File: config.mk
export PLATFORM = asap7
export DESIGN_NAME = uart_rx_deserializer_flat
export DESIGN_NICKNAME = d
export VERILOG_FILES = /design/src/rtl/uart_pkg.sv /design/src/rtl/uart_rx_deserializer_if.sv /design/src/rtl/uart_sync2.sv /design/src/rtl/uart_rx_deserializer.sv /design/src/flat_wrapper.sv
export SDC_FILE = /design/constraint.sdc
export NUM_CORES = 1
export LEC_CHECK = 0
export BUFFER_PORTS_ARGS = -buffer_cell BUFx4_ASAP7_75t_R
export CAP_MARGIN = 20
export CORE_MARGIN = 1.2
export CORE_UTILIZATION = 46
export CORNER = BC
export DETAILED_ROUTE_END_ITERATION = 6
export PLACE_DENSITY = 0.74
export SYNTH_ARGS = -nofsm -noshare
export SYNTH_HDL_FRONTEND = slang
export SYNTH_SLANG_ARGS = --single-unit
File: constraint.sdc
# times in ps, capacitances in fF
create_clock -name clk -period 559 [get_ports clk]
set_input_delay 27.95 -clock clk [delete_from_list [all_inputs] [get_ports clk]]
set_output_delay 27.95 -clock clk [all_outputs]
set_load 1 [all_outputs]
File: src/rtl/uart_pkg.sv
// Types and widths shared by the UART transmitter, receiver and parity checker.
package uart_pkg;

  localparam int UART_DATA_W  = 8;
  localparam int UART_FRAME_W = 9;
  localparam int PARITY_IDX   = 8;

  typedef enum logic [2:0] {
    IDLE,
    START,
    DATA,
    PARITY,
    STOP,
    BREAK_WAIT
  } uart_state_t;

endpackage

File: src/rtl/uart_rx_deserializer_if.sv
// Serial line and received-frame signals of the UART receive front end.
interface uart_rx_deserializer_if;
  import uart_pkg::*;

  logic                    rx_in;
  logic [UART_FRAME_W-1:0] frame_out;
  logic                    frame_valid;
  logic                    framing_error;
  logic                    busy;

  // The deserializer sources frames; the far side drives the line and consumes frames.
  modport master (
    input  rx_in,
    output frame_out, frame_valid, framing_error, busy
  );

  modport slave (
    output rx_in,
    input  frame_out, frame_valid, framing_error, busy
  );

endinterface

File: src/rtl/uart_sync2.sv
// Two-flop synchronizer for a single asynchronous input, with a selectable reset value.
module uart_sync2 #(
   parameter logic RESET_VAL = 1'b1
) (
   input  logic clk,
   input  logic rst_n,
   input  logic d,
   output logic q
);

   logic meta;

   // NOTE: sequential state uses non-blocking assignments so both flops sample pre-edge values.
   always_ff @(posedge clk) begin
      if (!rst_n) begin
         meta <= RESET_VAL;
         q    <= RESET_VAL;
      end else begin
         meta <= d;
         q    <= meta;
      end
   end

endmodule

File: src/rtl/uart_rx_deserializer.sv
// UART receive deserializer: frames start, 8 data bits LSB-first, parity and stop into a 9-bit word.
module uart_rx_deserializer
   import uart_pkg::*;
#(
   parameter  int CLKS_PER_BIT = 16,
   localparam int CNT_W        = $clog2(CLKS_PER_BIT)
) (
   input  logic                  clk,
   input  logic                  rst_n,
   uart_rx_deserializer_if.master bus
);

   localparam logic [CNT_W-1:0] CNT_LAST = CNT_W'(CLKS_PER_BIT - 1);
   localparam logic [CNT_W-1:0] CNT_MID  = CNT_W'(CLKS_PER_BIT / 2 - 1);
   localparam logic [2:0]       IDX_LAST = 3'(UART_DATA_W - 1);

   uart_state_t             state;
   logic [CNT_W-1:0]        clk_cnt;
   logic [2:0]              bit_idx;
   logic [UART_DATA_W-1:0]  shift_reg;
   logic                    parity_bit;
   logic                    rx_s;
   logic                    bit_end;
   logic [UART_FRAME_W-1:0] good_frame;

   uart_sync2 #(.RESET_VAL(1'b1)) u_sync (
      .clk   (clk),
      .rst_n (rst_n),
      .d     (bus.rx_in),
      .q     (rx_s)
   );

   assign bit_end = (clk_cnt == CNT_LAST);

   always_comb begin
      good_frame                  = '0;
      good_frame[PARITY_IDX]      = parity_bit;
      good_frame[UART_DATA_W-1:0] = shift_reg;
   end

   always_ff @(posedge clk) begin
      if (!rst_n) begin
         state             <= IDLE;
         clk_cnt           <= '0;
         bit_idx           <= '0;
         shift_reg         <= '0;
         parity_bit        <= 1'b0;
         bus.frame_out     <= '0;
         bus.frame_valid   <= 1'b0;
         bus.framing_error <= 1'b0;
         bus.busy          <= 1'b0;
      end else begin
         // NOTE: strobes default low every cycle so each assertion below is a single-cycle pulse.
         bus.frame_valid   <= 1'b0;
         bus.framing_error <= 1'b0;

         unique case (state)
            IDLE: begin
               clk_cnt <= '0;
               bit_idx <= '0;
               if (!rx_s) begin
                  state    <= START;
                  bus.busy <= 1'b1;
               end
            end

            // Re-check at mid start bit so short glitches are rejected.
            START: begin
               if (clk_cnt == CNT_MID) begin
                  clk_cnt <= '0;
                  if (rx_s) begin
                     state    <= IDLE;
                     bus.busy <= 1'b0;
                  end else begin
                     state <= DATA;
                  end
               end else begin
                  clk_cnt <= clk_cnt + 1'b1;
               end
            end

            DATA: begin
               if (bit_end) begin
                  clk_cnt            <= '0;
                  shift_reg[bit_idx] <= rx_s;
                  bit_idx            <= bit_idx + 1'b1;
                  if (bit_idx == IDX_LAST) state <= PARITY;
               end else begin
                  clk_cnt <= clk_cnt + 1'b1;
               end
            end

            PARITY: begin
               if (bit_end) begin
                  clk_cnt    <= '0;
                  parity_bit <= rx_s;
                  state      <= STOP;
               end else begin
                  clk_cnt <= clk_cnt + 1'b1;
               end
            end

            STOP: begin
               if (bit_end) begin
                  clk_cnt <= '0;
                  if (rx_s) begin
                     bus.frame_out   <= good_frame;
                     bus.frame_valid <= 1'b1;
                     bus.busy        <= 1'b0;
                     state           <= IDLE;
                  end else begin
                     bus.framing_error <= 1'b1;
                     state             <= BREAK_WAIT;
                  end
               end else begin
                  clk_cnt <= clk_cnt + 1'b1;
               end
            end

            // A held-low line must return high before another start bit is accepted.
            BREAK_WAIT: begin
               if (rx_s) begin
                  bus.busy <= 1'b0;
                  state    <= IDLE;
               end
            end

            default: begin
               state    <= IDLE;
               bus.busy <= 1'b0;
            end
         endcase
      end
   end

endmodule

File: src/flat_wrapper.sv
// flat-port wrapper written by rule: the top's interface ports become plain ports
module uart_rx_deserializer_flat import uart_pkg::*;
#(
   parameter  int CLKS_PER_BIT = 16,
   localparam int CNT_W        = $clog2(CLKS_PER_BIT)
)
  (clk, rst_n, bus_rx_in, bus_frame_out, bus_frame_valid, bus_framing_error, bus_busy);
  uart_rx_deserializer_if bus_i ();
  input  logic clk;
  input  logic rst_n;
  input wire logic [$bits(bus_i.rx_in)-1:0] bus_rx_in;
  output wire logic [$bits(bus_i.frame_out)-1:0] bus_frame_out;
  output wire logic [$bits(bus_i.frame_valid)-1:0] bus_frame_valid;
  output wire logic [$bits(bus_i.framing_error)-1:0] bus_framing_error;
  output wire logic [$bits(bus_i.busy)-1:0] bus_busy;
  assign bus_i.rx_in = bus_rx_in;
  assign bus_frame_out = bus_i.frame_out;
  assign bus_frame_valid = bus_i.frame_valid;
  assign bus_framing_error = bus_i.framing_error;
  assign bus_busy = bus_i.busy;
  uart_rx_deserializer #(.CLKS_PER_BIT(CLKS_PER_BIT)) u_core (.clk(clk), .rst_n(rst_n), .bus(bus_i));
endmodule
==> impl_metrics.py, run 1 <==
metrics = {
    "run_status": {
        "status": "completed",
    },
    "logic_synthesis": {
        "yosysSeqAreaShare": 0.416,
        "synth_compound_area_frac": 0.180,
        "synth_comb_area_leader": "simple AND/OR/NAND/NOR gates",
        "synth_xor_area_frac": 0,
        "synthSimpleGateAreaFrac": 0.303,
        "syn_area_per_cell_um2": 0.122,
        "synth_warnings": 1,
        "syn-num-nets": 193,
        "synth_area_um2": 23.1,
        "ys_seq_elements": 33,
        "yosys.area_share.adder": 0.00567,
        "syn-instance-count": 190,
        "synth.distinct_cells": 24,
    },
    "clocking": {
        "clock_path_buffers": 2,
        "clk_latency_ps": 38,
        "numCtsBuffers": 5,
        "cts_resized": 0,
        "postCtsHoldBufs": 0,
        "path_clk_slew_ps": 22,
        "post-cts-setup-buffers": 0,
        "root_buffer": "BUFx2",
        "htreeDepth": 2,
        "clkSinkCount": 33,
        "cts_tree": "built",
    },
    "run": {
        "cap_violations": 0,
    },
    "global_route": {
        "grt_max_degree": 31,
        "grt_overflow_total": 0,
        "grt_pass1_wl_um": 635,
        "grt_pass1_vias": 1492,
        "grt_usage": 0.0543,
    },
    "place": {
        "dp_hpwl_um": 249,
        "post-place-ws_ps": 345,
        "portBuffers": 14,
        "place_congestion": 0.473,
    },
    "routing": {
        "drt_first_pass_iters": 4,
        "drt-initial-drc-count": 92,
        "via_per_inst": 6.41,
        "routedWlPerCell_um": 1.48,
        "drc": 0,
        "drtAntennaViolNets": 0,
        "dr_total_vias": 1610,
        "routed_wl_um": 371,
    },
    "timing": {
        "rsz0062_at_grt": "no",
        "setup-violations-final": 0,
        "fmax_ghz": 4.72,
        "fin_crit_sh": 0.379,
        "fin_skew_ps": 3.16,
        "hold_viol_final": 0,
        "setup_slack_ps": 347,
        "slew_headroom": 0.756,
        "drv_slew": 0,
        "tightest_slew_ps": 78.1,
        "period_needed_ps": 212,
        "tns_ps": 0,
    },
    "layout": {
        "final_net_count": 203,
        "syn2layout_area_growth_pct": 12.2,
        "utilization": 0.548,
        "final_common_cell": "DFFHQNx1",
        "multiInputGateArea_um2": 11.3,
        "num-fill-cells": 239,
        "largest_register_ffs": 9,
        "drive_above_1_share": 0.284,
        "final-seq-area_um2": 9.62,
        "diodes": 0,
        "final_cell_mix": "DFFHQNx1 (33), INVx1 (29), NAND2x1 (23), OA211x2 (20), OR3x1 (16)",
    },
    "die": {
        "start_util": 0.488,
        "dieArea_um2": 90.1,
        "core_um2": 47.4,
        "dieWidth_um": 9.49,
        "fp.dieH_um": 9.49,
        "rows": 25,
        "ioPinCount": 15,
    },
    "critical_path": {
        "critPathMaxFanout": 11,
        "cp.required_ps": 590,
        "cp_slowest_cell": "DFFHQNx1",
        "critical_path_class": "reg -> reg",
        "critPathMaxStageDelay_ps": 63,
        "r2r_end": "u_core.shift_reg[3]",
        "crit_path_frequent_cell": "OR3x1",
        "r2r_start": "u_core.state[1]",
        "rr_worst_depth": 5,
        "worstPathArrival_ps": 242,
        "critPathLaunchType": "register",
        "r2r_setup_slack_ps": 347,
        "end_kind": "register",
        "crit_chain": "OR5x1, OR3x1, OR3x1, NAND2x1, OA211x2",
    },
    "pwr": {
        "p_comb_frac": 0.187,
        "power_density_nw_per_um2": 7930,
        "seqPwrFrac": 0.505,
        "p_leak_nw": 16.5,
        "internal_power_uw": 145,
        "power_frac_clock": 0.308,
        "irDropWorstVdd_uv": 1490,
        "power.switching_uw": 61.2,
        "switching_share": 0.297,
        "power_uw": 206,
    },
    "worst_hold_path": {
        "hold_path_depth": 2,
        "min_path_type": "in -> reg",
        "hold_start": "bus_rx_in",
        "min_to": "u_core.u_sync.meta",
    },
}
[logic make-up after synthesis]
| logic type | count (synthesis) |
|---|---|
| AO/OA/AOI/OAI | 38 |
| adder cells (fa/ha/maj) | 1 |
| buffers and inverters | 41 |
| flip-flops | 33 |
| AND/OR/NAND/NOR | 77 |
[power groups by stage]
stage,clock network [mW],registers (mW),logic [mW]
3_5_place_dp,0,0.108,0.0380
4_1_cts,0.0642,0.104,0.0381
2_1_floorplan,0,0.103,0.0399
5_1_grt,0.0669,0.104,0.0403
3_3_place_gp,0,0.107,0.0374
6_report,0.0633,0.104,0.0385
[Yosys cell counts]
cell type  number  area share
DFFHQNx1       33        0.42
INVx1          29       0.055
NAND2x1        23       0.087
OA211x2        20        0.10
OR3x1          16       0.061
AND3x1         14       0.053
BUFx2           9       0.028
NOR2x1          8       0.030
AO21x1          7       0.026
OA21x2          5       0.022
AND4x1          4       0.018
AOI21x1         3       0.015
OAI21x1         3       0.015
OR4x1           3       0.013
AND2x2          2      0.0076
OR2x2           2      0.0076
OR4x2           2       0.010
AND4x2          1      0.0050
BUFx3           1      0.0038
BUFx6f          1      0.0063
INVx2           1      0.0025
MAJx2           1      0.0057
OR3x4           1      0.0057
OR5x1           1      0.0050
[worst max-delay path: cells and delay by family, from the launching register on]
kind / cells / cell delay (ps)
AO/OA/AOI/OAI: 1 / 20
AND/OR/NAND/NOR: 4 / 121
flip-flops: 1 / 63
[worst max path at each step]
| stage | startpoint | to | slack (ps) | depth (start not counted) |
|---|---|---|---|---|
| 6_report | u_core.state[1] | u_core.shift_reg[3] | 347 | 5 |
| 5_1_grt | u_core.state[1] | u_core.shift_reg[3] | 342 | 5 |
| 4_1_cts | u_core.state[1] | u_core.shift_reg[3] | 349 | 5 |
| 3_5_place_dp | u_core.state[1] | u_core.shift_reg[3] | 345 | 5 |
| 3_3_place_gp | u_core.state[2] | u_core.state[2] | 347 | 5 |
| 2_1_floorplan | u_core.clk_cnt[3] | u_core.shift_reg[3] | 366 | 5 |
[layer usage]
layer  vias up  routed length [um]  track usage
M2         837                 155        0.126
M1         661                   -            -
M6           0                   0            0
M7           -                   0            0
M5           0                   7       0.0166
M4          12                  35       0.0228
M3         100                 173       0.0993
[through the flow]
stage / instance area, um^2 / instances / hold slack (ps)
detailed placement: 25.1 / 243 / 31.2
CTS: 26.0 / 251 / 7.22
floorplan: 23.1 / 190 / 30.4
finish: 26.0 / 251 / 7.45
global route: 26.0 / 251 / 5.79
global placement: 25.1 / 243 / 30.8
[final cells by class]
cell class	count	area share
Clock buffer	8	0.0320
Multi-Input combinational cell	116	0.435
Tap cell	50	0.0562
Timing Repair Buffer	14	0.0551
Inverter	30	0.0511
Sequential cell	33	0.371
No activity file was read; power rests on OpenSTA's default activity.
==> inputs of run 2 (changes only) <==
==> constraint.sdc (replaced) <==
# times in ps, capacitances in fF
create_clock -name clk -period 210 [get_ports clk]
set_input_delay 10.5 -clock clk [delete_from_list [all_inputs] [get_ports clk]]
set_output_delay 10.5 -clock clk [all_outputs]
set_load 1 [all_outputs]
==> run 2 against run 1 <==
Maximum frequency grew 6.3%. Global-route usage grew 0.47 points. Final area grew 4.2%. Sequential cell count is the same. Largest power group unchanged. Worst hold slack lost 3.4 ps. Critical endpoint is now u_core.bus.frame_out[3].
==> impl_metrics.py, run 2 (synthesis gave the netlist of run 1 again) <==
metrics = {
    "clocking": {
        "clk_latency_ps": 37,
        "htreeDepth": 2,
        "path_clk_slew_ps": 22,
        "numCtsBuffers": 5,
        "cts_tree": "built",
        "root_buffer": "BUFx2",
        "clock_path_buffers": 2,
        "clkSinkCount": 33,
    },
    "layout": {
        "final_net_count": 219,
        "final_cell_mix": "DFFHQNx1 (33), INVx1 (29), NAND2x1 (23), OA211x2 (20), OR3x1 (16)",
        "final_common_cell": "DFFHQNx1",
        "diodes": 0,
        "syn2layout_area_growth_pct": 16.9,
        "drive_above_1_share": 0.333,
        "post-route-cell-area_um2": 27.0,
        "instances_no_fill": 266,
        "largest_register_ffs": 9,
    },
    "routing": {
        "drt-initial-drc-count": 42,
        "drt_first_pass_iters": 3,
        "via_per_inst": 6.28,
        "routedWlPerCell_um": 1.50,
        "drc": 0,
        "drtAntennaViolNets": 0,
        "routed_wl_um": 398,
        "dr_total_vias": 1670,
    },
    "critical_path": {
        "cp_slowest_cell": "OR4x2",
        "critPathMaxStageDelay_ps": 57,
        "critPathMaxFanout": 19,
        "worstPathArrival_ps": 229,
        "crit_chain": "OR4x2, OR4x2, NAND2x1, OA211x2",
        "critPathLaunchType": "register",
        "cp.required_ps": 240,
        "cp.buffers_inverters": 0,
        "path_delay_family": "simple AND/OR/NAND/NOR gates",
        "critical_path_class": "reg -> reg",
        "end_kind": "register",
        "crit_path_frequent_cell": "OR4x2",
    },
    "timing": {
        "fin_crit_sh": 0.949,
        "fmax_ghz": 5.02,
        "rsz0062_at_grt": "no",
        "setup_slack_ps": 10.8,
        "tightest_slew_ps": 66.5,
        "period_needed_ps": 199,
        "drv_slew": 0,
        "setup-violations-final": 0,
        "slew_headroom": 0.792,
        "hold_viol_final": 0,
        "fin_skew_ps": 2.85,
        "tns_ps": 0,
    },
    "place": {
        "portBuffers": 14,
        "dp_hpwl_um": 294,
        "dp.cells": 256,
        "post-place-ws_ps": 11.8,
        "place_congestion": 0.484,
        "placed_area_um2": 26.3,
    },
    "die": {
        "dieWidth_um": 9.49,
        "ioPinCount": 15,
        "rows": 25,
        "core_um2": 47.4,
        "fp.dieH_um": 9.49,
        "start_util": 0.488,
        "dieArea_um2": 90.1,
    },
    "global_route": {
        "grt_overflow_total": 0,
        "grt_pass1_vias": 1520,
        "grt_usage": 0.0590,
        "grt_pass1_wl_um": 689,
        "grt_max_degree": 31,
    },
    "run": {
        "cap_violations": 0,
    },
    "worst_hold_path": {
        "min_path_type": "in -> reg",
    },
    "pwr": {
        "power_density_nw_per_um2": 19800,
        "internal_power_uw": 370,
        "irDropWorstVdd_uv": 3710,
        "power_frac_clock": 0.238,
        "seqPwrFrac": 0.491,
        "switching_share": 0.308,
        "p_leak_nw": 18.0,
        "p_comb_frac": 0.271,
        "power.switching_uw": 164,
    },
    "run_status": {
        "status": "completed",
    },
}
## run 2: final timing paths
path / from / end / slack, ps / cells after the start
worst min-delay path: rst_n / u_core.u_sync.q / 4 / 3
worst min register to register: u_core.u_sync.meta / u_core.u_sync.q / 31 / 1
worst max-delay path: u_core.clk_cnt[2] / u_core.bus.frame_out[3] / 11 / 4
worst max register to register: u_core.clk_cnt[2] / u_core.bus.frame_out[3] / 11 / 4
## run 2: worst min-delay path, stage by stage
cell and delay (ps):
BUFx2 10, BUFx4 25, NAND2x1 8
## run 2: stage by stage
step	util	hold WS, ps	power (mW)
finish	0.570	4.09	0.534
global route	0.570	5.70	0.549
CTS	0.569	1.94	0.533
detailed placement	0.554	31.1	0.414
global placement	0.554	30.7	0.412
floorplan	-	15.1	0.379
## run 2: power groups by stage
| stage | registers (mW) | clock network [mW] | logic (mW) |
|---|---|---|---|
| floorplan | 0.273 | 0 | 0.106 |
| global placement | 0.272 | 0 | 0.140 |
| detailed placement | 0.272 | 0 | 0.142 |
| CTS | 0.262 | 0.127 | 0.144 |
| global route | 0.263 | 0.135 | 0.151 |
| finish | 0.263 | 0.127 | 0.145 |
## run 2: layer usage
metal  vias up  routed length [um]  GRT usage  share of wire
M5           0                   7     0.0176          0.018
M1         692                   -          -              -
M4          12                  29     0.0279          0.073
M6           0                   0          0              0
M7           -                   0          0              0
M3          65                 202      0.113           0.51
M2         901                 159      0.129           0.40
## run 2: area by class of cell
class | count | area, um^2
Fill cell | 255 | 20.4
Multi-Input combinational cell | 116 | 11.3
Sequential cell | 33 | 9.62
Timing Repair Buffer | 30 | 2.78
Tap cell | 50 | 1.46
Inverter | 30 | 1.33
Clock buffer | 7 | 0.554
## run 2: timing repair
| action | 4_1_cts | 5_1_grt |
|---|---|---|
| setup buffers | 0 | 0 |
| hold buffers | 2 | 1 |
| hold endpoints to repair | 2 | 1 |
| resized for setup | 0 | 0 |
==> inputs of run 3 (changes only) <==
--- a/config.mk
+++ b/config.mk
@@ -5,13 +5,14 @@
 export SDC_FILE = /design/constraint.sdc
 export NUM_CORES = 1
 export LEC_CHECK = 0
-export BUFFER_PORTS_ARGS = -buffer_cell BUFx4_ASAP7_75t_R
+export BUFFER_PORTS_ARGS = -buffer_cell BUFx2_ASAP7_75t_R
 export CAP_MARGIN = 20
 export CORE_MARGIN = 1.2
 export CORE_UTILIZATION = 46
 export CORNER = BC
 export DETAILED_ROUTE_END_ITERATION = 6
 export PLACE_DENSITY = 0.74
+export SLEW_MARGIN = 5
 export SYNTH_ARGS = -nofsm -noshare
 export SYNTH_HDL_FRONTEND = slang
 export SYNTH_SLANG_ARGS = --single-unit
==> constraint.sdc (replaced) <==
# times in ps, capacitances in fF
create_clock -name clk -period 210 [get_ports clk]
set_input_delay 10.5 -clock clk [delete_from_list [all_inputs] [get_ports clk]]
set_output_delay 10.5 -clock clk [all_outputs]
set_load 10 [all_outputs]
==> run 3 against run 2 <==
Sequential cell count unchanged. Final cell count increased by 0.75%. Combinational power increased by 3%. Critical path depth unchanged. Via count decreased by 3.0%. Worst setup slack got worse by 4.7 ps. Critical path type unchanged. Critical endpoint unchanged.
==> impl_metrics.py, run 3 (synthesis gave the netlist of run 1 again) <==
metrics = {
    "timing": {
        "hold_viol_final": 0,
        "setup_slack_ps": 6.12,
        "whs_ps": 7.38,
        "tightest_slew_ps": 73.4,
        "period_needed_ps": 204,
        "tns_ps": 0,
        "fin_skew_ps": 3.32,
        "rsz0062_at_grt": "no",
        "slew_headroom": 0.770,
        "drv_slew": 0,
        "setup-violations-final": 0,
        "fmax_ghz": 4.90,
        "fin_crit_sh": 0.971,
    },
    "place": {
        "dp_hpwl_um": 261,
        "portBuffers": 14,
        "post-place-ws_ps": 8.49,
        "place_congestion": 0.474,
        "placed_area_um2": 25.9,
    },
    "die": {
        "fp.dieH_um": 9.49,
        "dieArea_um2": 90.1,
        "dieWidth_um": 9.49,
        "rows": 25,
        "core_um2": 47.4,
        "start_util": 0.488,
        "ioPinCount": 15,
    },
    "clocking": {
        "clock_path_buffers": 2,
        "path_clk_slew_ps": 25,
        "htreeDepth": 2,
        "numCtsBuffers": 5,
        "cts_resized": 0,
        "post-cts-setup-buffers": 0,
        "clk_latency_ps": 38,
        "cts_tree": "built",
        "root_buffer": "BUFx2",
        "clkSinkCount": 33,
    },
    "critical_path": {
        "cp.required_ps": 240,
        "r2r_end": "u_core.bus.frame_out[3]",
        "cp_slowest_cell": "OR4x2",
        "critPathLaunchType": "register",
        "critical_path_class": "reg -> reg",
        "r2r_setup_slack_ps": 6,
        "critPathMaxFanout": 19,
        "rr_worst_depth": 4,
        "worstPathArrival_ps": 234,
        "critPathMaxStageDelay_ps": 56,
        "crit_path_frequent_cell": "OR4x2",
        "end_kind": "register",
        "crit_chain": "OR4x2, OR4x2, NAND2x1, OA211x2",
        "r2r_start": "u_core.clk_cnt[3]",
    },
    "routing": {
        "drtAntennaViolNets": 0,
        "m3_length_um": 170,
        "routedWlPerCell_um": 1.37,
        "drt_first_pass_iters": 3,
        "dr_total_vias": 1620,
        "drt-initial-drc-count": 61,
        "via_per_inst": 6.04,
        "drc": 0,
        "wl_m2_um": 161,
        "routed-wl-m4_um": 26,
        "routed_wl_um": 367,
    },
    "layout": {
        "utilization": 0.579,
        "final_common_cell": "DFFHQNx1",
        "final_net_count": 220,
        "largest_register_ffs": 9,
        "final_cell_mix": "DFFHQNx1 (33), INVx1 (29), NAND2x1 (23), BUFx2 (22), OA211x2 (20)",
        "diodes": 0,
        "drive_above_1_share": 0.339,
        "post-route-cell-area_um2": 27.4,
        "syn2layout_area_growth_pct": 18.6,
    },
    "global_route": {
        "grt_busiest_layer": "M2",
        "grt_usage": 0.0543,
        "grt_use_m4": 0.0237,
        "grt_max_degree": 31,
        "grt_pass1_vias": 1442,
        "grtUsagem2": 0.127,
        "use_m3": 0.0964,
        "grt_pass1_wl_um": 633,
        "grt_overflow_total": 0,
    },
    "run_status": {
        "status": "completed",
    },
    "pwr": {
        "irDropWorstVdd_uv": 5120,
        "p_leak_nw": 18.3,
        "power_density_nw_per_um2": 23900,
    },
    "run": {
        "cap_violations": 0,
    },
    "worst_hold_path": {
        "hold_start": "bus_rx_in",
        "hold_path_depth": 4,
        "min_path_type": "in -> reg",
        "min_to": "u_core.u_sync.meta",
    },
}
run 3: how the worst max path moves through the flow:
stage	start	to	slack, ps	cells after the start
after floorplan	u_core.clk_cnt[3]	u_core.shift_reg[3]	17	5
after global placement	u_core.clk_cnt[3]	u_core.bus.frame_out[2]	8	4
after detailed placement	u_core.clk_cnt[3]	u_core.bus.frame_out[2]	8	4
after CTS	u_core.clk_cnt[3]	u_core.bus.frame_out[3]	9	4
after global routing	u_core.clk_cnt[3]	u_core.bus.frame_out[2]	2	4
final	u_core.clk_cnt[3]	u_core.bus.frame_out[3]	6	4
run 3: stage by stage:
step                      power, mW  std cells
final                         0.656        268
after CTS                     0.658        268
after global placement        0.418        257
after floorplan               0.381        190
after global routing          0.674        268
after detailed placement      0.419        257
run 3: per-layer routing:
metal / vias to the layer above / share of wire
M7: - / 0
M3: 66 / 0.46
M2: 848 / 0.44
M1: 695 / -
M5: 0 / 0.025
M4: 11 / 0.071
M6: 0 / 0
run 3: report_power, final:
part | total, mW | switching, mW | internal, mW
sequential | 0.262 | 0.00990 | 0.252
combinational | 0.149 | 0.0790 | 0.0702
clock | 0.244 | 0.0853 | 0.159
run 3: area by class of cell:
| class | count | area, um^2 |
|---|---|---|
| clock buffer | 8 | 1.27 |
| fill | 276 | 20.0 |
| inverter | 30 | 1.33 |
| multi-input combinational | 116 | 11.3 |
| sequential | 33 | 9.62 |
| tap | 50 | 1.46 |
| timing repair buffer | 31 | 2.46 |
run 3: what timing repair did:
item | in CTS | in global routing
hold buffers | 3 | 0
endpoints found under the hold margin | 2 | 0
endpoints found under the setup margin | 0 | 0
run 3: critical path: cells and delay by family (launching register included):
kind | cells | cell delay (ps)
DFF | 1 | 52
and+or+nand+nor | 3 | 115
AOI/OAI and AO/OA | 1 | 21
